[config.mk]
export PLATFORM = ihp-sg13g2
export DESIGN_NAME = pcie_test_seq_ctrl_flat
export DESIGN_NICKNAME = d
export VERILOG_FILES = /design/src/rtl/pcie_test_seq_pkg.sv /design/src/rtl/pcie_test_seq_ctrl_if.sv /design/src/rtl/pcie_test_seq_pick.sv /design/src/rtl/pcie_test_seq_ctrl.sv /design/src/flat_wrapper.sv
export SDC_FILE = /design/constraint.sdc
export NUM_CORES = 1
export LEC_CHECK = 0
export CORE_ASPECT_RATIO = 1.5
export CORE_MARGIN = 20
export CORE_UTILIZATION = 30
export DETAILED_ROUTE_END_ITERATION = 6
export DONT_BUFFER_PORTS = 1
export RECOVER_POWER = 25
export SLEW_MARGIN = 20
export SYNTH_ARGS = -nofsm -noshare
export SYNTH_HDL_FRONTEND = slang
export SYNTH_HIERARCHICAL = 1
export SYNTH_SLANG_ARGS = --single-unit
[constraint.sdc]
create_clock -name clk -period 2.65 [get_ports clk]
set_clock_uncertainty 0.15 [all_clocks]
set_input_delay 0.6625 -clock clk [delete_from_list [all_inputs] [get_ports clk]]
set_output_delay 0.6625 -clock clk [all_outputs]
set_load 0.005 [all_outputs]
[src/rtl/pcie_test_seq_pkg.sv]
// Shared types and widths for the PCIe test sequencer.
// Latency: n/a (declarations only).
// Backpressure: n/a.
package pcie_test_seq_pkg;

    // Sequencer FSM states.
    typedef enum logic [2:0] {
        ST_IDLE   = 3'd0,
        ST_SELECT = 3'd1,
        ST_RUN    = 3'd2,
        ST_GAP    = 3'd3,
        ST_DONE   = 3'd4
    } seq_state_e;

    // Width of slot index outputs (covers up to 32 slots).
    localparam int IDX_W = 5;
    // Width of the per-sequence result counters.
    localparam int CNT_W = 6;
    localparam logic [CNT_W-1:0] CNT_MAX = '1;

endpackage

[src/rtl/pcie_test_seq_ctrl_if.sv]
// Slot-side bus between the sequencer and the test slots.
// Latency: n/a (wires only).
// Backpressure: none; done is a level the sequencer polls while a slot runs.
// Signals: test_en (one-hot slot enable), test_rst (slot reset),
//          test_done / test_fail (per-slot status levels).
interface pcie_test_seq_ctrl_if #(
    parameter int NUM_TESTS = 17
);
    logic [NUM_TESTS-1:0] test_en;
    logic                 test_rst;
    logic [NUM_TESTS-1:0] test_done;
    logic [NUM_TESTS-1:0] test_fail;

    modport master (output test_en, output test_rst, input test_done, input test_fail);
    modport slave  (input test_en, input test_rst, output test_done, output test_fail);
endinterface

[src/rtl/pcie_test_seq_pick.sv]
// Finds the lowest set mask bit at or above a scan pointer.
// Latency: combinational.
// Backpressure: none.
// Ports: mask_i (slot mask), ptr_i (scan start), found_o, idx_o (selected slot).
module pcie_test_seq_pick
    import pcie_test_seq_pkg::*;
#(
    parameter int NUM_TESTS = 17
) (
    input  logic [NUM_TESTS-1:0] mask_i,
    input  logic [IDX_W-1:0]     ptr_i,
    output logic                 found_o,
    output logic [IDX_W-1:0]     idx_o
);
    // Scan high to low so the last hit written is the lowest qualifying bit.
    always_comb begin
        found_o = 1'b0;
        idx_o   = '0;
        for (int i = NUM_TESTS - 1; i >= 0; i--) begin
            if (mask_i[i] && (i >= int'(ptr_i))) begin
                found_o = 1'b1;
                idx_o   = IDX_W'(i);
            end
        end
    end
endmodule

[src/rtl/pcie_test_seq_ctrl.sv]
// Runs masked test slots one at a time with timeout and a reset gap between slots.
// Latency: start -> SELECT next cycle; all outputs registered, aligned with FSM state.
// Backpressure: none; start is ignored while a sequence is in progress.
// Ports: clk/rst, start + config (test_mask, stop_on_fail, tmo_limit), slot bus
//        (interface master), status (busy, seq_done, seq_pass, cur_idx,
//        first_err_idx, pass_cnt, fail_cnt, tmo_cnt).
module pcie_test_seq_ctrl
    import pcie_test_seq_pkg::*;
#(
    parameter int NUM_TESTS  = 17,
    parameter int TMO_W      = 32,
    parameter int GAP_CYCLES = 16
) (
    input  logic                 clk,
    input  logic                 rst,
    input  logic                 start,
    input  logic [NUM_TESTS-1:0] test_mask,
    input  logic                 stop_on_fail,
    input  logic [TMO_W-1:0]     tmo_limit,
    pcie_test_seq_ctrl_if.master slot,
    output logic                 busy,
    output logic                 seq_done,
    output logic                 seq_pass,
    output logic [IDX_W-1:0]     cur_idx,
    output logic [IDX_W-1:0]     first_err_idx,
    output logic [CNT_W-1:0]     pass_cnt,
    output logic [CNT_W-1:0]     fail_cnt,
    output logic [CNT_W-1:0]     tmo_cnt
);
    seq_state_e           state_q, state_d;
    logic [NUM_TESTS-1:0] mask_q, mask_d;
    logic [TMO_W-1:0]     limit_q, limit_d;
    logic                 stop_q, stop_d;
    logic [IDX_W-1:0]     ptr_q, ptr_d;
    logic [IDX_W-1:0]     cur_q, cur_d;
    logic [IDX_W-1:0]     ferr_q, ferr_d;
    logic                 err_q, err_d;
    logic [CNT_W-1:0]     pass_q, pass_d, fail_q, fail_d, tmo_q, tmo_d;
    logic [TMO_W-1:0]     tctr_q, tctr_d;
    logic [7:0]           gap_q, gap_d;
    logic [NUM_TESTS-1:0] en_q, en_d;
    logic                 trst_q, trst_d;
    logic                 busy_q, busy_d;
    logic                 sdone_q, sdone_d;
    logic                 spass_q, spass_d;
    logic                 pick_found;
    logic [IDX_W-1:0]     pick_idx;
    logic                 rec_err;

    pcie_test_seq_pick #(.NUM_TESTS(NUM_TESTS)) u_pick (
        .mask_i  (mask_q),
        .ptr_i   (ptr_q),
        .found_o (pick_found),
        .idx_o   (pick_idx)
    );

    always_comb begin
        state_d = state_q;
        mask_d  = mask_q;
        limit_d = limit_q;
        stop_d  = stop_q;
        ptr_d   = ptr_q;
        cur_d   = cur_q;
        ferr_d  = ferr_q;
        err_d   = err_q;
        pass_d  = pass_q;
        fail_d  = fail_q;
        tmo_d   = tmo_q;
        tctr_d  = tctr_q;
        gap_d   = gap_q;
        rec_err = 1'b0;

        case (state_q)
            ST_IDLE, ST_DONE: begin
                if (start) begin
                    mask_d  = test_mask;
                    limit_d = tmo_limit;
                    stop_d  = stop_on_fail;
                    ptr_d   = '0;
                    pass_d  = '0;
                    fail_d  = '0;
                    tmo_d   = '0;
                    ferr_d  = '0;
                    err_d   = 1'b0;
                    state_d = ST_SELECT;
                end
            end
            ST_SELECT: begin
                if (pick_found) begin
                    cur_d   = pick_idx;
                    tctr_d  = '0;
                    state_d = ST_RUN;
                end else begin
                    state_d = ST_DONE;
                end
            end
            ST_RUN: begin
                // Done takes priority over a timeout landing in the same cycle.
                if (slot.test_done[cur_q]) begin
                    if (slot.test_fail[cur_q]) begin
                        fail_d  = (fail_q == CNT_MAX) ? fail_q : fail_q + CNT_W'(1);
                        rec_err = 1'b1;
                    end else begin
                        pass_d = (pass_q == CNT_MAX) ? pass_q : pass_q + CNT_W'(1);
                    end
                    state_d = ST_GAP;
                end else if ((limit_q != '0) && (tctr_q == limit_q - TMO_W'(1))) begin
                    tmo_d   = (tmo_q == CNT_MAX) ? tmo_q : tmo_q + CNT_W'(1);
                    rec_err = 1'b1;
                    state_d = ST_GAP;
                end else begin
                    tctr_d = (tctr_q == '1) ? tctr_q : tctr_q + TMO_W'(1);
                end
                if (state_d == ST_GAP) begin
                    gap_d = '0;
                    ptr_d = cur_q + IDX_W'(1);
                end
                // Only the first error of a sequence is recorded.
                if (rec_err && !err_q) begin
                    ferr_d = cur_q;
                    err_d  = 1'b1;
                end
            end
            ST_GAP: begin
                if (gap_q == 8'(GAP_CYCLES - 1)) begin
                    // Last slot checked explicitly: the scan pointer would wrap at 32 slots.
                    if ((err_q && stop_q) || (cur_q == IDX_W'(NUM_TESTS - 1)))
                        state_d = ST_DONE;
                    else
                        state_d = ST_SELECT;
                end else begin
                    gap_d = gap_q + 8'd1;
                end
            end
            default: state_d = ST_IDLE;
        endcase

        // Outputs are derived from next state so they line up with the state register.
        en_d    = (state_d == ST_RUN) ? (NUM_TESTS'(1) << cur_d) : '0;
        trst_d  = (state_d != ST_RUN);
        busy_d  = (state_d == ST_SELECT) || (state_d == ST_RUN) || (state_d == ST_GAP);
        sdone_d = (state_d == ST_DONE);
        spass_d = (state_d == ST_DONE) && (fail_d == '0) && (tmo_d == '0);
    end

    always_ff @(posedge clk) begin
        if (rst) begin
            state_q <= ST_IDLE;
            mask_q  <= '0;
            limit_q <= '0;
            stop_q  <= 1'b0;
            ptr_q   <= '0;
            cur_q   <= '0;
            ferr_q  <= '0;
            err_q   <= 1'b0;
            pass_q  <= '0;
            fail_q  <= '0;
            tmo_q   <= '0;
            tctr_q  <= '0;
            gap_q   <= '0;
            en_q    <= '0;
            trst_q  <= 1'b1;
            busy_q  <= 1'b0;
            sdone_q <= 1'b0;
            spass_q <= 1'b0;
        end else begin
            state_q <= state_d;
            mask_q  <= mask_d;
            limit_q <= limit_d;
            stop_q  <= stop_d;
            ptr_q   <= ptr_d;
            cur_q   <= cur_d;
            ferr_q  <= ferr_d;
            err_q   <= err_d;
            pass_q  <= pass_d;
            fail_q  <= fail_d;
            tmo_q   <= tmo_d;
            tctr_q  <= tctr_d;
            gap_q   <= gap_d;
            en_q    <= en_d;
            trst_q  <= trst_d;
            busy_q  <= busy_d;
            sdone_q <= sdone_d;
            spass_q <= spass_d;
        end
    end

    assign slot.test_en   = en_q;
    assign slot.test_rst  = trst_q;
    assign busy           = busy_q;
    assign seq_done       = sdone_q;
    assign seq_pass       = spass_q;
    assign cur_idx        = cur_q;
    assign first_err_idx  = ferr_q;
    assign pass_cnt       = pass_q;
    assign fail_cnt       = fail_q;
    assign tmo_cnt        = tmo_q;
endmodule

[src/flat_wrapper.sv]
// flat-port wrapper written by rule: the top's interface ports become plain ports
module pcie_test_seq_ctrl_flat import pcie_test_seq_pkg::*;
#(
    parameter int NUM_TESTS  = 17,
    parameter int TMO_W      = 32,
    parameter int GAP_CYCLES = 16
)
  (clk, rst, start, test_mask, stop_on_fail, tmo_limit, busy, seq_done, seq_pass, cur_idx, first_err_idx, pass_cnt, fail_cnt, tmo_cnt, slot_test_en, slot_test_rst, slot_test_done, slot_test_fail);
  pcie_test_seq_ctrl_if #(.NUM_TESTS(NUM_TESTS)) slot_i ();
  input  logic clk;
  input  logic rst;
  input  logic start;
  input  logic [NUM_TESTS-1:0] test_mask;
  input  logic stop_on_fail;
  input  logic [TMO_W-1:0] tmo_limit;
  output logic busy;
  output logic seq_done;
  output logic seq_pass;
  output logic [IDX_W-1:0] cur_idx;
  output logic [IDX_W-1:0] first_err_idx;
  output logic [CNT_W-1:0] pass_cnt;
  output logic [CNT_W-1:0] fail_cnt;
  output logic [CNT_W-1:0] tmo_cnt;
  output wire logic [$bits(slot_i.test_en)-1:0] slot_test_en;
  output wire logic [$bits(slot_i.test_rst)-1:0] slot_test_rst;
  input wire logic [$bits(slot_i.test_done)-1:0] slot_test_done;
  input wire logic [$bits(slot_i.test_fail)-1:0] slot_test_fail;
  assign slot_test_en = slot_i.test_en;
  assign slot_test_rst = slot_i.test_rst;
  assign slot_i.test_done = slot_test_done;
  assign slot_i.test_fail = slot_test_fail;
  pcie_test_seq_ctrl #(.NUM_TESTS(NUM_TESTS), .TMO_W(TMO_W), .GAP_CYCLES(GAP_CYCLES)) u_core (.clk(clk), .rst(rst), .start(start), .test_mask(test_mask), .stop_on_fail(stop_on_fail), .tmo_limit(tmo_limit), .slot(slot_i), .busy(busy), .seq_done(seq_done), .seq_pass(seq_pass), .cur_idx(cur_idx), .first_err_idx(first_err_idx), .pass_cnt(pass_cnt), .fail_cnt(fail_cnt), .tmo_cnt(tmo_cnt));
endmodule
== After elaboration in Yosys (flattened, before gate mapping) ==
Index checks and enable logic that the tools add are counted.

* Input port bits: 87
* Output and inout port bits: 49
* Word-level logic and storage cells: 197
* Flip-flop bits (word level): 148

* $lt $le $gt $ge: 18
* Equality and inequality tests: 28
* Add/sub/neg operators: 7
* Shift operators: 1
* Reduce and logical (&&, ||, !) cells: 41
* Muxes and demuxes: 83
* Bitwise operators: 1

{| class="wikitable"
|+ Operator list
! operator !! number
|-
| 2-to-1 mux 32 bit || 4
|-
| 2-to-1 mux 5 bit || 22
|-
| 2-to-1 mux 6 bit || 12
|-
| one-hot mux 32 bit (2 select lines) || 1
|-
| greater-or-equal comparator 4 x 5 -> 1 bit, first input constant || 8
|-
| one-hot mux 6 bit (2 select lines) || 3
|-
| adder 32 x 1 -> 32 bit, second input constant || 1
|-
| == test 32 bit || 1
|-
| == test 32 bit, second input constant || 1
|-
| nonzero test 32 bit || 1
|-
| subtractor 32 x 1 -> 32 bit, second input constant || 1
|-
| 2-to-1 mux 1 bit || 25
|-
| logical AND 1 bit || 22
|-
| 2-to-1 mux 3 bit || 7
|-
| greater-or-equal comparator 3 x 5 -> 1 bit, first input constant || 4
|-
| one-hot mux 5 bit (2 select lines) || 2
|-
| adder 6 x 1 -> 6 bit, second input constant || 3
|-
| == test 6 bit, second input constant || 3
|-
| left shift 1 x 5 -> 17 bit, first input constant || 1
|-
| 2-to-1 mux 8 bit || 2
|-
| one-hot mux 8 bit (2 select lines) || 1
|-
| == test 3 x 2 -> 1 bit, second input constant || 5
|-
| != test 2 bit, second input constant || 7
|-
| zero test 6 bit || 2
|-
| other kinds (24) || 40
|}

== Depth between registers and ports, before layout ==
* Word-level depth: 24
* Gate-level depth with buffers: 16
* Gate-level depth less buffers: 14

== Hierarchy ==
The synthesis kept the hierarchy.

{| class="wikitable"
|+ Modules (own cells, without submodules)
! module !! instances !! cells each !! area each (sq um) !! seq. area each (sq um)
|-
| pcie_test_seq_ctrl || 1 || 1072 || 16478.0 || 7201.4
|-
| pcie_test_seq_pick || 1 || 85 || 916.2 || 0.0
|}

== Worst setup path before layout ==
No wires, ideal clock.

* Path kind: input port to flip-flop
* From: in slot_test_done[13]
* To: reg u_core.spass_q, in the netlist u_core/seq_pass
* Stages: 12
* Setup slack: 0.363 ns
* Setup time: 0.120 ns
* Arrival time: 2.017 ns
* Path buffers: 2
* Required time: 2.380 ns
* Path through: mux4_1 nor2_1 or4_1 nand3_1 buf_2 nor2_1 buf_1 o21ai_1 nor4_1 a21o_1 and4_1 and4_1

* Word-level cells in the longest chain between the ends: 8
* Elaborated cells on any way between the ends: 14
* Those cells by class: eq/ne: 1; mux: 9; reduce/logical: 4

{| class="wikitable"
|+ Ends and longest elaborated chain
! item !! line !! RTL
|-
| start: declaration || flat_wrapper.sv:26 || <nowiki>input wire logic [$bits(slot_i.test_done)-1:0] slot_test_done;</nowiki>
|-
| binary-select mux 1 bit (select 5 bit) * || pcie_test_seq_ctrl.sv:99 || <nowiki>if (slot.test_done[cur_q]) begin</nowiki>
|-
| 2-to-1 mux 1 bit (not written as such) * || pcie_test_seq_ctrl.sv:99 ||
|-
| 2-to-1 mux 3 bit || pcie_test_seq_ctrl.sv:99 ||
|-
| 2-to-1 mux 3 bit || pcie_test_seq_ctrl.sv:73 || <nowiki>case (state_q)</nowiki>
|-
| one-hot mux 3 bit (4 select lines) || pcie_test_seq_ctrl.sv:73 ||
|-
| == test 3 bit || pcie_test_seq_ctrl.sv:143 || <nowiki>spass_d = (state_d == ST_DONE) && (fail_d == '0) && (tmo_d == '0);</nowiki>
|-
| logical AND 1 bit || pcie_test_seq_ctrl.sv:143 ||
|-
| logical AND 1 bit * || pcie_test_seq_ctrl.sv:143 ||
|-
| end signal: assignment || pcie_test_seq_ctrl.sv:184 || <nowiki>spass_q <= spass_d;</nowiki>
|-
| end: declaration || pcie_test_seq_ctrl.sv:45 || <nowiki>logic spass_q, spass_d;</nowiki>
|}

Mark *: on every way between the ends. The rest lies on a longest branch, timed or not. The select of a mux whose other input is x is not followed.
A chain may end at the register's enable or synchronous reset.

== Worst setup path after layout ==
* From: reg u_core.limit_q[4]
* To: reg u_core.en_q[5], in the netlist u_core/slot.test_en[5]

* Word-level cells in the longest chain between the ends: 10
* Elaborated cells on any way between the ends: 11
* Those cells by class: add/sub: 1; eq/ne: 2; mux: 4; bitwise: 1; reduce/logical: 3

{| class="wikitable"
|+ Ends and longest elaborated chain
! item !! line !! RTL
|-
| start: declaration || pcie_test_seq_ctrl.sv:32 || <nowiki>logic [TMO_W-1:0] limit_q, limit_d;</nowiki>
|-
| start signal: assignment || pcie_test_seq_ctrl.sv:169 || <nowiki>limit_q <= limit_d;</nowiki>
|-
| subtractor 32 x 1 -> 32 bit || pcie_test_seq_ctrl.sv:107 || <nowiki>end else if ((limit_q != '0) && (tctr_q == limit_q - TMO_W'(1))) begin</nowiki>
|-
| == test 32 bit || pcie_test_seq_ctrl.sv:107 ||
|-
| logical AND 1 bit * || pcie_test_seq_ctrl.sv:107 ||
|-
| 2-to-1 mux 3 bit * || pcie_test_seq_ctrl.sv:107 ||
|-
| 2-to-1 mux 3 bit * || pcie_test_seq_ctrl.sv:99 ||
|-
| 2-to-1 mux 3 bit * || pcie_test_seq_ctrl.sv:73 ||
|-
| one-hot mux 3 bit (4 select lines) * || pcie_test_seq_ctrl.sv:73 ||
|-
| == test 3 x 2 -> 1 bit * || pcie_test_seq_ctrl.sv:139 || <nowiki>en_d = (state_d == ST_RUN) ? (NUM_TESTS'(1) << cur_d) : '0;</nowiki>
|-
| inverter 1 bit (no line) * || - ||
|-
| OR reduction 2 bit (no line) * || - ||
|-
| end signal: assignment || pcie_test_seq_ctrl.sv:180 || <nowiki>en_q <= en_d;</nowiki>
|-
| end: declaration || pcie_test_seq_ctrl.sv:41 || <nowiki>logic [NUM_TESTS-1:0] en_q, en_d;</nowiki>
|}

Marked as above.

==> flow_summary.yaml <==
pwr:
  pwr-share-clk: 0.462
  p_int_uw: 6250
  switchingPower_uw: 1680
  sw_frac_of_total: 0.212
  ir_drop_mv: 6.42
  pwr-share-seq: 0.408
  p_per_area_nw_per_um2: 388
  power_leakage_uw: 2.40
  p_comb_frac: 0.130
cells_and_area:
  fillers: 3673
  multi_input_area_um2: 8820
  final_common_cell: "nand2_1"
  layout.area.seq_um2: 7200
  syn2layout_area_growth_pct: 17.3
  antenna_cells: 0
  nets: 1437
  layout_common_cells: "186 x nand2_1, 147 x tiehi, 146 x dfrbpq_1"
  drive_gt1_frac: 0.0801
timing:
  finalWorstSetupSlack_ps: 195
  worst_hold_slack_ps: 146
  period_share: 0.926
  maxSlewViolCount: 0
  grt_setup_unrepaired: "true"
  drv_fanout: 1
  hold_violations: 0
  setup_viol: 0
  fmax_mhz: 407
  min_period_ps: 2450
  slew_headroom: 0.831
  tightest_slew_ps: 424
setup_path:
  start_kind: "register"
  crit_fanout: 7
  path_cells: "buf_2 > nor4_2 > nand3_1 > mux2_1 > a221oi_1 > or2_2 > or3_1 > nor3_2 > nor2_2 > nand2_2 > buf_2 > nor3_1"
  critPathSlowestCell: "a221oi_1"
  cp_data_arrival_time_ps: 2440
  cp-end-kind: "register"
  cp_num_buf_inv: 2
  critPathTopFamily: "simple AND/OR/NAND/NOR gates"
  crit_required_ps: 2640
  crit_type: "reg2reg"
  cpMostUsedCell: "buf_2"
  cpPeakStageDelay_ps: 310
die:
  die_area_um2: 79200
  core_um2: 57100
  num_io_pins: 136
  fp.dieH_um: 335
  start_util: 0.304
  rows: 77
  die_w_um: 237
  nWellTaps: 0
route:
  drt_iter0_drc: 469
  viasPerCell: 6.30
  routedWlPerCell_um: 29.0
  ant_nets: 0
  drc: 0
  via_count: 8576
  drt_pass1_iterations: 4
  finalWirelength_mm: 39.5
yosys:
  synthCells: 1157
  synth.top_cell.area_share: 0.414
  ys.flop_type: "dfrbpq_1"
  avgSynthCellArea_um2: 15.0
  yosysTopAreaCell: "dfrbpq_1"
  synth_cell_type_count: 41
  ys_seq_elements: 147
  yosysWarnings: 5
  synth.area.top_cells: "dfrbpq_1 41%, nand2_1 7.8%, a21oi_1 5.6%, o21ai_1 4.0%, nor2_1 3.3%"
  synthesis.area_um2: 17400
  ys_seq_area_frac: 0.414
cts:
  cts_tree: "built"
  cts_hold_buffers: 0
  cts_sinks: 147
  root_buffer: "buf_16"
  path_clk_slew_ps: 20
  clockBufferDepth: 3
  htree_levels: 5
  cts_buffers: 49
  insertion_delay_ps: 300
outcome:
  violations: "fanout limit"
  status: "finished with violations"
placed_design:
  post-place-ws_ps: 130
  gp_congestion: 0.578
  dp.final_hpwl_mm: 31.5
  numPortBuffers: 0
flow_run:
  drv_cap: 0
grt:
  grt_max_degree: 90
  overflow: 0
  antenna_found_initial: 0
  grt_first_pass_wirelength_mm: 59.0
  grt_usage: 0.0653
  grt_pass1_vias: 8227
min_path:
  hp-class: "reg2reg"
worst reg2reg max path: cells and delay by family, from the launching register on:
| family | cells | stage delay [ps] |
|---|---|---|
| AO/OA/AOI/OAI | 1 | 310 |
| buffers and inverters | 2 | 250 |
| flip-flops | 1 | 210 |
| multiplexers | 1 | 180 |
| AND/OR/NAND/NOR | 8 | 1200 |
stage by stage:
| stage | util | power [uW] | std cells | instance area [um^2] | TNS (ps) |
|---|---|---|---|---|---|
| finish | 0.357 | 7930 | 1361 | 20400 | 0 |
| global route | 0.357 | 8170 | 1361 | 20400 | -63.5 |
| CTS | 0.356 | 7940 | 1358 | 20400 | 0 |
| detailed placement | 0.316 | 4260 | 1296 | 18100 | 0 |
| global placement | 0.316 | 4250 | 1296 | 18100 | 0 |
| floorplan | - | 4040 | 1303 | 18500 | 0 |
flip-flops by register name, summed over array words and instances (netlist names):
register / flops
u_core/slot.test_en: 17
u_core/limit_q: 32
u_core/pass_cnt: 6
u_core/gap_q: 8
u_core/stop_q: 1
u_core/state_q: 3
u_core/tmo_cnt: 6
u_core/err_q: 1
u_core/first_err_idx: 5
u_core/mask_q: 17
u_core/ptr_q: 5
u_core/busy: 1
u_core/fail_cnt: 6
u_core/tctr_q: 32
u_core/seq_pass: 1
u_core/cur_idx: 5
u_core/slot.test_rst: 1
what timing repair did:
| item | 4_1_cts | 5_1_grt |
|---|---|---|
| resized for setup | 0 | 5 |
| setup buffers | 0 | 3 |
| setup endpoints to repair | 0 | 27 |
cell type report:
cell class,instances,share of cell area
timing repair buffer,100,0.0435
clock inverter,13,0.00347
multi-input combinational,880,0.432
sequential,147,0.353
clock buffer,49,0.109
inverter,25,0.00667
tie,147,0.0523
synthesized netlist by cell type, types with 2 or more instances:
master	n
dfrbpq_1	147
and3_1	14
inv_1	25
or3_2	2
nor2_1	78
nor4_1	11
mux4_1	4
or2_1	9
nand2b_1	18
or2_2	3
a221oi_1	16
buf_8	13
a22oi_1	10
buf_2	14
and4_1	8
nand4_1	25
nand2_2	4
mux2_1	25
o21ai_1	77
a21o_1	18
nand2_1	186
nor4_2	10
nor3_1	50
or4_1	16
buf_1	60
nor3_2	6
a21oi_2	2
nand3_1	46
nor2_2	5
a21oi_1	108
nor2b_1	21
and2_1	38
buf_16	4
nand3b_1	17
or3_1	12
xor2_1	15
xnor2_1	24
buf_4	13
final timing paths:
kind                                                     start                           endpoint  cells past startpoint  slack, ps
worst min-delay path            u_core/mask_q[10]$_SDFFE_PP0P_     u_core/mask_q[10]$_SDFFE_PP0P_                      2        150
worst max register to register  u_core/limit_q[4]$_SDFFE_PP0P_  u_core/slot.test_en[5]$_SDFF_PP0_                     12        200
worst max-delay path            u_core/limit_q[4]$_SDFFE_PP0P_  u_core/slot.test_en[5]$_SDFF_PP0_                     12        200
worst min register to register  u_core/mask_q[10]$_SDFFE_PP0P_     u_core/mask_q[10]$_SDFFE_PP0P_                      2        150
cell families after synthesis:
| logic type | Yosys count | synth area share |
|---|---|---|
| AOI/OAI and AO/OA | 231 | 0.131 |
| and+or+nand+nor | 581 | 0.308 |
| xor gates and xnor gates | 39 | 0.0325 |
| other | 1 | 0.000417 |
| muxes | 29 | 0.0348 |
| buffers and inverters | 129 | 0.0791 |
| DFF | 147 | 0.414 |
metal layers:
layer	track usage	up-vias	wire, um
Metal1	-	4379	-
Metal3	0.0903	258	15200
Metal5	0	-	0
Metal2	0.177	3939	22700
Metal4	0.00222	0	1580
power groups by stage:
stage	registers, uW	logic (uW)	clock network, uW
5_1_grt	3250	1130	3790
6_report	3240	1030	3660
2_1_floorplan	3220	822	0
3_5_place_dp	3260	1000	0
3_3_place_gp	3260	994	0
4_1_cts	3240	1010	3690
(Power assumes the default switching activity.)
